[src/rtl/imem_boot_loader.sv]
// Byte-stream boot loader: builds 32-bit little-endian words, writes them into
// instruction memory and holds the core in reset until the image is complete.
// Optional trailing XOR checksum byte is enabled with `define BOOT_CHECKSUM_EN.
module imem_boot_loader #(
    parameter int ADDR_W    = 8,
    parameter int BASE_ADDR = 0
) (
    input  logic              clk,
    input  logic              reset,
    input  logic              restart,
    input  logic              in_valid,
    input  logic [7:0]        in_data,
    output logic              in_ready,
    output logic              imem_we,
    output logic [ADDR_W-1:0] imem_addr,
    output logic [31:0]       imem_wdata,
    output logic              core_reset_n,
    output logic              done,
    output logic              error
);

    typedef enum logic [2:0] {
        S_LEN_LO = 3'd0,
        S_LEN_HI = 3'd1,
        S_DATA   = 3'd2,
        S_CHK    = 3'd3,
        S_DONE   = 3'd4,
        S_ERR    = 3'd5
    } state_t;

    localparam logic [ADDR_W-1:0] BASE     = ADDR_W'(BASE_ADDR);
    localparam logic [31:0]       CAPACITY = 32'd1 << ADDR_W;

    state_t              r_state;
    logic [15:0]         r_len;
    logic [15:0]         r_word_cnt;
    logic [1:0]          r_byte_cnt;
    logic [23:0]         r_shift;
    logic [ADDR_W-1:0]   r_wr_addr;
    logic                r_in_ready;
    logic                r_we;
    logic [ADDR_W-1:0]   r_addr;
    logic [31:0]         r_wdata;
    logic                r_core_rst_n;
    logic                r_done;
    logic                r_error;
`ifdef BOOT_CHECKSUM_EN
    logic [7:0]          r_chk;
`endif

    logic                w_accept;
    logic [15:0]         w_len_full;
    logic                w_last_word;

    assign w_accept    = in_valid & r_in_ready;
    assign w_len_full  = {in_data, r_len[7:0]};
    assign w_last_word = (r_word_cnt == (r_len - 16'd1));

    // Loader FSM with all outputs registered; restart outranks any byte accept.
    always_ff @(posedge clk or negedge reset) begin
        if (!reset) begin
            r_state      <= S_LEN_LO;
            r_len        <= 16'd0;
            r_word_cnt   <= 16'd0;
            r_byte_cnt   <= 2'd0;
            r_shift      <= 24'd0;
            r_wr_addr    <= BASE;
            r_in_ready   <= 1'b0;
            r_we         <= 1'b0;
            r_addr       <= BASE;
            r_wdata      <= 32'd0;
            r_core_rst_n <= 1'b0;
            r_done       <= 1'b0;
            r_error      <= 1'b0;
`ifdef BOOT_CHECKSUM_EN
            r_chk        <= 8'd0;
`endif
        end else if (restart) begin
            r_state      <= S_LEN_LO;
            r_len        <= 16'd0;
            r_word_cnt   <= 16'd0;
            r_byte_cnt   <= 2'd0;
            r_shift      <= 24'd0;
            r_wr_addr    <= BASE;
            r_in_ready   <= 1'b1;
            r_we         <= 1'b0;
            r_addr       <= BASE;
            r_core_rst_n <= 1'b0;
            r_done       <= 1'b0;
            r_error      <= 1'b0;
`ifdef BOOT_CHECKSUM_EN
            r_chk        <= 8'd0;
`endif
        end else begin
            r_we         <= 1'b0;
            r_done       <= (r_state == S_DONE);
            r_core_rst_n <= (r_state == S_DONE);
            case (r_state)
                S_LEN_LO: begin
                    r_in_ready <= 1'b1;
                    if (w_accept) begin
                        r_len[7:0] <= in_data;
                        r_state    <= S_LEN_HI;
                    end
                end
                S_LEN_HI: begin
                    r_in_ready <= 1'b1;
                    if (w_accept) begin
                        r_len[15:8] <= in_data;
                        if (w_len_full == 16'd0) begin
`ifdef BOOT_CHECKSUM_EN
                            r_state    <= S_CHK;
`else
                            r_state    <= S_DONE;
                            r_in_ready <= 1'b0;
`endif
                        end else if ({16'd0, w_len_full} > CAPACITY) begin
                            r_state    <= S_ERR;
                            r_in_ready <= 1'b0;
                            r_error    <= 1'b1;
                        end else begin
                            r_state <= S_DATA;
                        end
                    end
                end
                S_DATA: begin
                    r_in_ready <= 1'b1;
                    if (w_accept) begin
`ifdef BOOT_CHECKSUM_EN
                        r_chk <= r_chk ^ in_data;
`endif
                        if (r_byte_cnt == 2'd3) begin
                            // Fourth byte completes the word; strobe goes out next cycle.
                            r_we       <= 1'b1;
                            r_wdata    <= {in_data, r_shift};
                            r_addr     <= r_wr_addr;
                            r_wr_addr  <= r_wr_addr + {{(ADDR_W-1){1'b0}}, 1'b1};
                            r_word_cnt <= r_word_cnt + 16'd1;
                            r_byte_cnt <= 2'd0;
                            if (w_last_word) begin
`ifdef BOOT_CHECKSUM_EN
                                r_state    <= S_CHK;
`else
                                r_state    <= S_DONE;
                                r_in_ready <= 1'b0;
`endif
                            end
                        end else begin
                            r_shift    <= {in_data, r_shift[23:8]};
                            r_byte_cnt <= r_byte_cnt + 2'd1;
                        end
                    end
                end
`ifdef BOOT_CHECKSUM_EN
                S_CHK: begin
                    r_in_ready <= 1'b1;
                    if (w_accept) begin
                        r_in_ready <= 1'b0;
                        if (in_data == r_chk) begin
                            r_state <= S_DONE;
                        end else begin
                            r_state <= S_ERR;
                            r_error <= 1'b1;
                        end
                    end
                end
`endif
                S_DONE: begin
                    r_in_ready <= 1'b0;
                end
                S_ERR: begin
                    r_in_ready <= 1'b0;
                    r_error    <= 1'b1;
                end
                default: begin
                    r_state    <= S_ERR;
                    r_in_ready <= 1'b0;
                    r_error    <= 1'b1;
                end
            endcase
        end
    end

    assign in_ready     = r_in_ready;
    assign imem_we      = r_we;
    assign imem_addr    = r_addr;
    assign imem_wdata   = r_wdata;
    assign core_reset_n = r_core_rst_n;
    assign done         = r_done;
    assign error        = r_error;

endmodule
[config.mk]
export PLATFORM = asap7
export DESIGN_NAME = imem_boot_loader
export DESIGN_NICKNAME = d
export VERILOG_FILES = /design/src/rtl/imem_boot_loader.sv
export SDC_FILE = /design/constraint.sdc
export NUM_CORES = 1
export LEC_CHECK = 0
export BUFFER_PORTS_ARGS = -buffer_cell BUFx2_ASAP7_75t_R
export CAP_MARGIN = 0
export CORE_ASPECT_RATIO = 0.9
export CORE_UTILIZATION = 50
export CORNER = WC
export DETAILED_ROUTE_END_ITERATION = 7
export PLACE_DENSITY_LB_ADDON = 0.25
export SYNTH_ARGS = -nofsm -noshare
export SYNTH_HDL_FRONTEND = slang
export SYNTH_SLANG_ARGS = --single-unit
[constraint.sdc]
# times in ps, capacitances in fF
create_clock -name clk -period 730 [get_ports clk]
set_clock_uncertainty 15 [all_clocks]
set_input_delay 146 -clock clk [delete_from_list [all_inputs] [get_ports clk]]
set_output_delay 146 -clock clk [all_outputs]
set_load 10 [all_outputs]
[After elaboration in Yosys (flattened, before gate mapping)]
Index checks and enable logic that the tools add are counted.
Cells by class
  add/subtract/negate cells: 4
  $lt $le $gt $ge: 1
  eq/ne operators: 16
  multiplexer cells: 51
  bitwise logic cells: 2
  reduce and logical (&&, ||, !) cells: 17
Operators by type and width (number)
  24-bit 2-to-1 mux: 4
  8-bit 2-to-1 mux: 11
  16-bit 2-to-1 mux: 5
  3-bit 2-to-1 mux: 8
  3-bit inequality test (second input constant): 7
  16-bit by 1-bit adder with 16-bit output (second input constant): 1
  16-bit equality test: 1
  16-bit by 9-bit greater-than comparator with 1-bit output (second input constant): 1
  16-bit zero test: 1
  1-bit 2-to-1 mux: 16
  16-bit by 1-bit subtractor with 16-bit output (second input constant): 1
  3-bit case mux with 4 select lines: 1
  2-bit nonzero test: 5
  8-bit by 1-bit adder with 8-bit output (second input constant): 1
  2-bit 2-to-1 mux: 4
  4-bit AND reduction: 2
  3-bit equality test (second input constant): 2
  2-bit AND reduction: 3
  3-bit AND reduction: 2
  6-bit AND reduction: 1
  2-bit by 1-bit inequality test with 1-bit output (second input constant): 2
  3-bit by 1-bit equality test with 1-bit output (second input constant): 1
  3-bit by 2-bit equality test with 1-bit output (second input constant): 1
  3-bit zero test: 1
  other kinds (9): 9
Word-level totals
  register bits: 113
  input bits: 12
  output and inout bits: 45
  logic and storage cells: 104

[Longest topological paths before layout]
Gate-level depths: netlist of the first run.
  depth in word-level cells: 7
  mapped depth: 9
  gate-level depth less buffers: 7

[Least setup slack after synthesis of the first run]
OpenSTA, ideal clock, no wires.
  path kind: register to register
  start point: register r_word_cnt[2]
  end point: register r_word_cnt[15]
  library setup time: 33.3 ps
  arrival time: 552.7 ps
  data required time: 681.7 ps
  slack: 129.0 ps
  cell stages (with the launch flop): 8
  buffers on the path: 0
  clock period less this slack: 601.0 ps
  cell sequence: DFFASRHQNx1 OR3x1 OR5x1 OR5x1 OR2x2 OR5x1 XOR2x2 AND2x4
On the way
  longest elaborated chain between the ends: 5
Ends and longest elaborated chain
  start: declaration: line 36  | logic [15:0] r_word_cnt;
  start signal: assignment: line 138  | r_word_cnt <= r_word_cnt + 16'd1;
  16-bit by 1-bit adder with 16-bit output: line 138
  16-bit 2-to-1 mux: line 132  | if (r_byte_cnt == 2'd3) begin
  16-bit 2-to-1 mux: line 128  | if (w_accept) begin
  16-bit 2-to-1 mux: line 98  | case (r_state)
  16-bit 2-to-1 mux: line 78  | end else if (restart) begin
No other way between the ends. The select of a mux whose other input is x is not followed.
A chain may end at the register's enable or synchronous reset.

[Final worst setup path of the first run]
  start point: register r_state[2]
  end point: register r_wdata[17], in the netlist imem_wdata[17]
On the way
  longest elaborated chain between the ends: 2
Ends and longest elaborated chain
  start: declaration: line 34  | state_t r_state;
  start signal: assignment: line 62  | r_state <= S_LEN_LO;
  start signal: assignment: line 79  | r_state <= S_LEN_LO;
  start signal: assignment: line 103  | r_state <= S_LEN_HI;
  3-bit by 2-bit equality test with 1-bit output: line 98
  4-bit AND reduction (no source line)
  end signal: assignment: line 135  | r_wdata <= {in_data, r_shift};
  end: declaration: line 43  | logic [31:0] r_wdata;
No other way between the ends.

==> flow_summary_export.csv, run 1 <==
group,metric,value,unit
status,status,"finished clean",
synthesis,synth_fa_ha_area_share,0,%
worst_setup_path,cpMostUsedCell,"BUFx6f",
drt,drc,0,
die,dieArea,227,µm²
power,ir_worst_vdd,1.19,mV
synthesis,ys_ff_latch,113,
drt,num_vias,5579,
worst_setup_path,worst_path_dominant_cell_family,"buffers and inverters",
power,total_power,314,µW
power,seqPwrFrac,30.8,%
place,place_hpwl,1.11,mm
synthesis,synth-simple-area-share,19.6,%
power,clkPwrFrac,53.4,%
clocking,hold_buffers,0,
timing,fin_crit,642,ps
layout,antennaDiodeCount,0,
timing,report.final.slew_viol_count,0,
die,dieHeight,14.4,µm
die,start_util,51.3,%
layout,fill_cells,838,
clocking,post-cts-setup-buffers,0,
synthesis,synth-xor-area-share,5.82,%
power,leakagePower,1.03,µW
drt,viasPerCell,6.75,
clocking,clock-sinks,113,
synthesis,synth_compound_area_share,14.4,%
run,maxCapViolCount,0,
timing,hold_viol,0,
clocking,cts_max_level,4,
worst_setup_path,crit_slowest_cell,"DFFASRHQNx1",
synthesis,synthesis.area,85.5,µm²
clocking,cts_resized,0,
power,switching_share,29.7,%
layout,fin_nets,735,
drt,ant_nets,0,
clocking,clock_latency,122,ps
clocking,cts_tree,"built",
synthesis,syn_inst,593,
worst_setup_path,crit_path_max_fanout,40,
worst_setup_path,max_stage_delay,120,ps
synthesis,yosys_warnings,1,
worst_setup_path,worstSetupPathType,"reg -> reg",
worst_hold_path,min-delay-path-class,"in -> async",
layout,drive_above_1_share,30.8,%
synthesis,ys_top_cells_by_count,"DFFASRHQNx1 (113), INVx1 (87), NAND2x1 (66), BUFx2 (62), OA211x2 (34)",
place,io_buffers,56,
timing,fin_ws,88.4,ps
clocking,clockBufferDepth,2,
die,pin_count,57,
power,pwr-share-comb,15.8,%
worst_setup_path,arrival,714,ps
timing,rsz0062_at_grt,"false",
die,die_w,15.8,µm
timing,tns,0,ps
worst_setup_path,required,802,ps
clocking,numCtsBuffers,17,
timing,finalCritPeriodShare,87.9,%
grt,grt_start_max_net_pins,69,
grt,grt_pass1_vias,5093,
worst_setup_path,start_kind,"flip-flop",
power,power_switching,93.2,µW
timing,finalSetupViolations,0,
worst_setup_path,cp.buffers_inverters,3,
drt,drtIter0Drc,116,
synthesis,ys_seq_area_share,50.1,%
clocking,clk_pin_slew,20,ps
layout,syn2layout_area_growth,15.2,%
timing,slew_headroom,33.8,%
place,pre_cts_slack,89.1,ps
die,core_area,167,µm²
synthesis,synth_cell_types,28,
timing,tightest_slew,212,ps
place,gp_congestion,0.561,
synthesis,yosysMostFrequentCell,"DFFASRHQNx1",
drt,wl_per_cell,1.87,µm
synthesis,ys_async_sr_fraction,100,%
timing,fmax,1560,MHz
drt,routed_wl,1.54,mm
die,rows,45,
synthesis,synth_ff_type,"DFFASRHQNx1",
grt,grt_overflow,0,
worst_setup_path,endpoint_kind,"flip-flop",
synthesis,ys_top_cells_by_area,"DFFASRHQNx1 (50%), NAND2x1 (6.8%), BUFx2 (5.3%)",
synthesis,synth_comb_area_leader,"simple AND/OR/NAND/NOR gates",
synthesis,yosys.area.top_type_share,50.1,%
power,pwr_density_cell,3190,mW/mm²
drt,first_pass_iters,4,
power,power.internal,220,µW
synthesis,avgSynthCellArea,0.144,µm²
grt,grt_pass1_wl,2.50,mm
grt,grtUsageTotal,8.54,%
synthesis,synth_area_leader_cell,"DFFASRHQNx1",
clocking,cts-root-buf,"BUFx4",
worst_setup_path,crit_chain,"NAND2x1 -> OR5x1 -> BUFx6f -> OR2x2 -> INVx2 -> BUFx6f -> OA21x2",
==> final cells by class <==
| class | count | area [µm²] | area share [%] |
|---|---|---|---|
| tie | 113 | 4.94 | 5.02 |
| clock inverter | 6 | 0.481 | 0.489 |
| multi-input combinational | 328 | 34.1 | 34.6 |
| inverter | 88 | 3.88 | 3.94 |
| tap | 90 | 2.62 | 2.66 |
| timing repair buffer | 62 | 4.78 | 4.86 |
| sequential | 113 | 42.8 | 43.5 |
| clock buffer | 26 | 4.86 | 4.93 |
==> metrics by stage <==
stage | cell area (µm²) | instances | util [%] | hold slack, ps
after global placement | 93.2 | 794 | 55.9 | 71.1
after CTS | 98.5 | 826 | 59.1 | 42.8
after global routing | 98.5 | 826 | 59.1 | 36.7
after floorplan | 90.4 | 705 | - | 66.6
after detailed placement | 93.2 | 794 | 55.9 | 73.3
final | 98.5 | 826 | 59.1 | 41.4
==> cell families (layout without fill, tap and decap cells) <==
group	after synthesis	after routing
AND/OR/NAND/NOR	184	184
buffers and inverters	151	182
XOR/XNOR	31	31
AO/OA/AOI/OAI	113	113
flip-flops	113	113
other	1	113
==> power groups by stage <==
stage / Sequential [µW] / Clock (µW) / Combinational (µW)
final: 96.8 / 168 / 49.7
after global routing: 97.1 / 175 / 52.2
after CTS: 96.8 / 169 / 49.6
after detailed placement: 98.7 / 0 / 49.5
after global placement: 98.5 / 0 / 49.0
after floorplan: 97.8 / 0 / 41.4
==> registers in the layout, summed over array words and instances (netlist names) <==
name and cells:
r_byte_cnt 2, done 1, imem_we 1, r_wr_addr 8
r_word_cnt 16, imem_wdata 32, r_len 16, in_ready 1
r_shift 24, r_state 3, error 1, imem_addr 8
==> placed cells by master, fill, tap and decap left out, drive strengths merged <==
master | synthesis | layout
NOR3 | 1 | 1
OR5 | 8 | 8
OA21 | 29 | 29
OAI22 | 9 | 9
AND3 | 28 | 28
AO21 | 26 | 26
NAND2 | 66 | 66
OA211 | 34 | 34
AOI21 | 8 | 8
XOR2 | 12 | 12
OR4 | 10 | 10
NOR2 | 3 | 3
AO221 | 2 | 2
AO32 | 1 | 1
INV | 88 | 94
XNOR2 | 19 | 19
OR2 | 9 | 9
AND2 | 27 | 27
BUF | 63 | 88
OAI21 | 4 | 4
TIEHI | 1 | 113
AND5 | 1 | 1
DFFASRHQN | 113 | 113
AND4 | 10 | 10
OR3 | 21 | 21
==> worst register-to-register path, stage by stage, from the launching register on <==
cell	delay (ps)
DFFASRHQNx1	120
NAND2x1	43
OR5x1	88
BUFx6f	56
OR2x2	84
INVx2	78
BUFx6f	73
OA21x2	51
==> metal layers <==
| metal | share of wire (%) | vias up | track usage [%] | wire length [µm] |
|---|---|---|---|---|
| M1 | - | 2064 | - | - |
| M2 | 39 | 3107 | 21.2 | 596 |
| M3 | 47 | 366 | 15.6 | 728 |
| M4 | 12 | 42 | 2.78 | 181 |
| M5 | 2.4 | 0 | 2.68 | 37 |
| M6 | 0 | 0 | 0 | 0 |
| M7 | 0 | - | 0 | 0 |
==> final timing paths <==
path,from,endpoint,slack (ps),cells past startpoint
setup / recovery,r_state[2],imem_wdata[17],88,7
hold / removal,reset,imem_wdata[20],41,1
setup reg to reg,r_state[2],imem_wdata[17],88,7
hold reg to reg,r_shift[5],r_shift[5],72,1
max in group asynchronous,reset,in_ready,478,2
min in group clk,in_data[1],r_shift[17],71,2
No activity file was read; power rests on OpenSTA's default activity.
==> run 2: changes to the inputs <==
--- a/config.mk
+++ b/config.mk
@@ -12,6 +12,7 @@
 export CORNER = WC
 export DETAILED_ROUTE_END_ITERATION = 7
 export PLACE_DENSITY_LB_ADDON = 0.25
+export RECOVER_POWER = 100
 export SYNTH_ARGS = -nofsm -noshare
 export SYNTH_HDL_FRONTEND = slang
 export SYNTH_SLANG_ARGS = --single-unit
==> run 2 against run 1 <==
  * The run now ends with max-slew violations unresolved
  * Via count shrank 0.13%
  * Register-to-register slack is essentially flat
  * Power is essentially flat
  * Flip-flop and latch count is the same
  * Design area shrank 0.13%
  * Non-clock buffer count is the same
  * Clock-buffer cell count is the same
  * Routed wire length grew 0.13%
  * Hold slack gained 30 ps
  * Cell count is the same
  * Critical path type unchanged
==> flow_summary_export.csv, run 2 (synthesized netlist as in run 1, its figures left out) <==
group,metric,value,unit
status,status,"complete, but fails checks",
status,violations,"max-slew violations",
die,rows,45,
clocking,clock-sinks,113,
place,place_hpwl,1.11,mm
clocking,clockBufferDepth,2,
layout,final_cell_mix,"DFFASRHQNx1 (113), TIEHIx1 (113), INVx1 (87), NAND2x1 (66), BUFx2 (62)",
place,dpl.cell_count,794,
drt,ant_nets,0,
clocking,cts-root-buf,"BUFx4",
timing,report.final.slew_viol_count,118,
clocking,clk_pin_slew,20,ps
drt,num_vias,5572,
drt,drc,0,
clocking,hold_buffers,0,
worst_setup_path,crit_chain,"NAND2x1 -> OR5x1 -> BUFx6f -> OR2x2 -> INVx2 -> BUFx6f -> OA21x2",
drt,routed_wl,1.55,mm
power,ir_worst_vdd,1.19,mV
clocking,cts_max_level,4,
timing,hold_viol,0,
layout,fin_util,59.0,%
grt,grt_pass1_wl,2.50,mm
power,pwr_density_cell,3190,mW/mm²
worst_setup_path,max_stage_delay,120,ps
drt,first_pass_iters,4,
worst_setup_path,endpoint_kind,"flip-flop",
drt,drtIter0Drc,118,
worst_setup_path,start_kind,"flip-flop",
drt,viasPerCell,6.75,
die,core_area,167,µm²
worst_setup_path,worstSetupPathType,"reg -> reg",
layout,syn2layout_area_growth,15.1,%
timing,finalCritPeriodShare,87.8,%
layout,fill_cells,841,
timing,finalSetupViolations,0,
layout,drive_above_1_share,30.7,%
grt,grt_overflow,0,
layout,antennaDiodeCount,0,
clocking,cts_tree,"built",
worst_setup_path,required,802,ps
timing,tightest_slew,454,ps
die,start_util,51.3,%
timing,fin_crit,641,ps
worst_setup_path,worst_path_dominant_cell_family,"buffers and inverters",
layout,largest_reg_flops,32,
worst_setup_path,arrival,714,ps
timing,slew_headroom,-41.8,%
timing,rsz0062_at_grt,"false",
layout,fin_nets,735,
die,dieArea,227,µm²
die,pin_count,57,
grt,grt_pass1_vias,5093,
place,io_buffers,56,
clocking,clock_latency,121,ps
clocking,cts_resized,0,
power,leakagePower,1.02,µW
power,total_power,314,µW
clocking,numCtsBuffers,17,
clocking,post-cts-setup-buffers,0,
timing,tns,0,ps
grt,grt_start_max_net_pins,69,
worst_setup_path,crit_path_max_fanout,40,
place,gp_congestion,0.561,
die,die_w,15.8,µm
grt,grtUsageTotal,8.54,%
worst_setup_path,cpMostUsedCell,"BUFx6f",
worst_setup_path,crit_slowest_cell,"DFFASRHQNx1",
run,maxCapViolCount,0,
worst_setup_path,cp.buffers_inverters,3,
drt,wl_per_cell,1.87,µm
layout,layout.cells.non_filler,826,
worst_hold_path,min-delay-path-class,"in -> reg",
timing,fmax,1560,MHz
die,dieHeight,14.4,µm
-- run 2: cell count changes in the layout (fill, tap and decap cells not counted) --
cell	before	now
BUFx3	1	0
BUFx6f	3	2
BUFx4	2	1
INVx2	2	1
BUFx2	59	62
INVx1	86	87
-- run 2: stage by stage --
step / setup WS, ps / hold slack, ps / instance area, µm²
2_1_floorplan: 129 / 66.6 / 90.4
3_3_place_gp: 100 / 71.1 / 93.2
3_5_place_dp: 89.1 / 73.3 / 93.2
4_1_cts: 94.4 / 42.8 / 98.5
5_1_grt: 72.8 / 64.2 / 98.4
6_report: 88.8 / 71.2 / 98.4
-- run 2: worst register-to-register path: stages (launching register included) --
cell and delay [ps]:
DFFASRHQNx1 120, NAND2x1 43, OR5x1 88, BUFx6f 56
OR2x2 84, INVx2 78, BUFx6f 74, OA21x2 50
-- run 2: path summary, 6_finish.rpt --
kind	to	startpoint	cells after the start	slack, ps
max	imem_wdata[17]	r_state[2]	7	89
min	r_shift[17]	in_data[1]	2	71
max reg2reg	imem_wdata[17]	r_state[2]	7	89
min reg2reg	r_shift[5]	r_shift[5]	1	72
max in group asynchronous	in_ready	reset	2	281
min in group asynchronous	imem_wdata[20]	reset	1	74
-- run 2: routing by layer --
| metal | up-vias | track usage, % | wire length, µm |
|---|---|---|---|
| M7 | - | 0 | 0 |
| M6 | 0 | 0 | 0 |
| M5 | 0 | 2.68 | 36 |
| M4 | 40 | 2.78 | 181 |
| M3 | 367 | 15.6 | 730 |
| M2 | 3101 | 21.2 | 597 |
| M1 | 2064 | - | - |
-- run 2: cell type report --
| class | instances | area (µm²) | area share, % |
|---|---|---|---|
| clock buffers | 26 | 4.86 | 4.94 |
| inverters | 88 | 3.86 | 3.93 |
| flip-flops and latches | 113 | 42.8 | 43.6 |
| multi-input cells | 328 | 34.1 | 34.7 |
| clock inverters | 6 | 0.481 | 0.489 |
| well taps | 90 | 2.62 | 2.67 |
| tie cells | 113 | 4.94 | 5.03 |
| repair buffers | 62 | 4.67 | 4.74 |
-- run 2: where the power goes --
part	internal [µW]	leakage (µW)	switching, µW
registers	92.5	0.218	4.13
logic	18.3	0.701	30.4
clock network	109	0.106	58.7
total	220	1.02	93.2
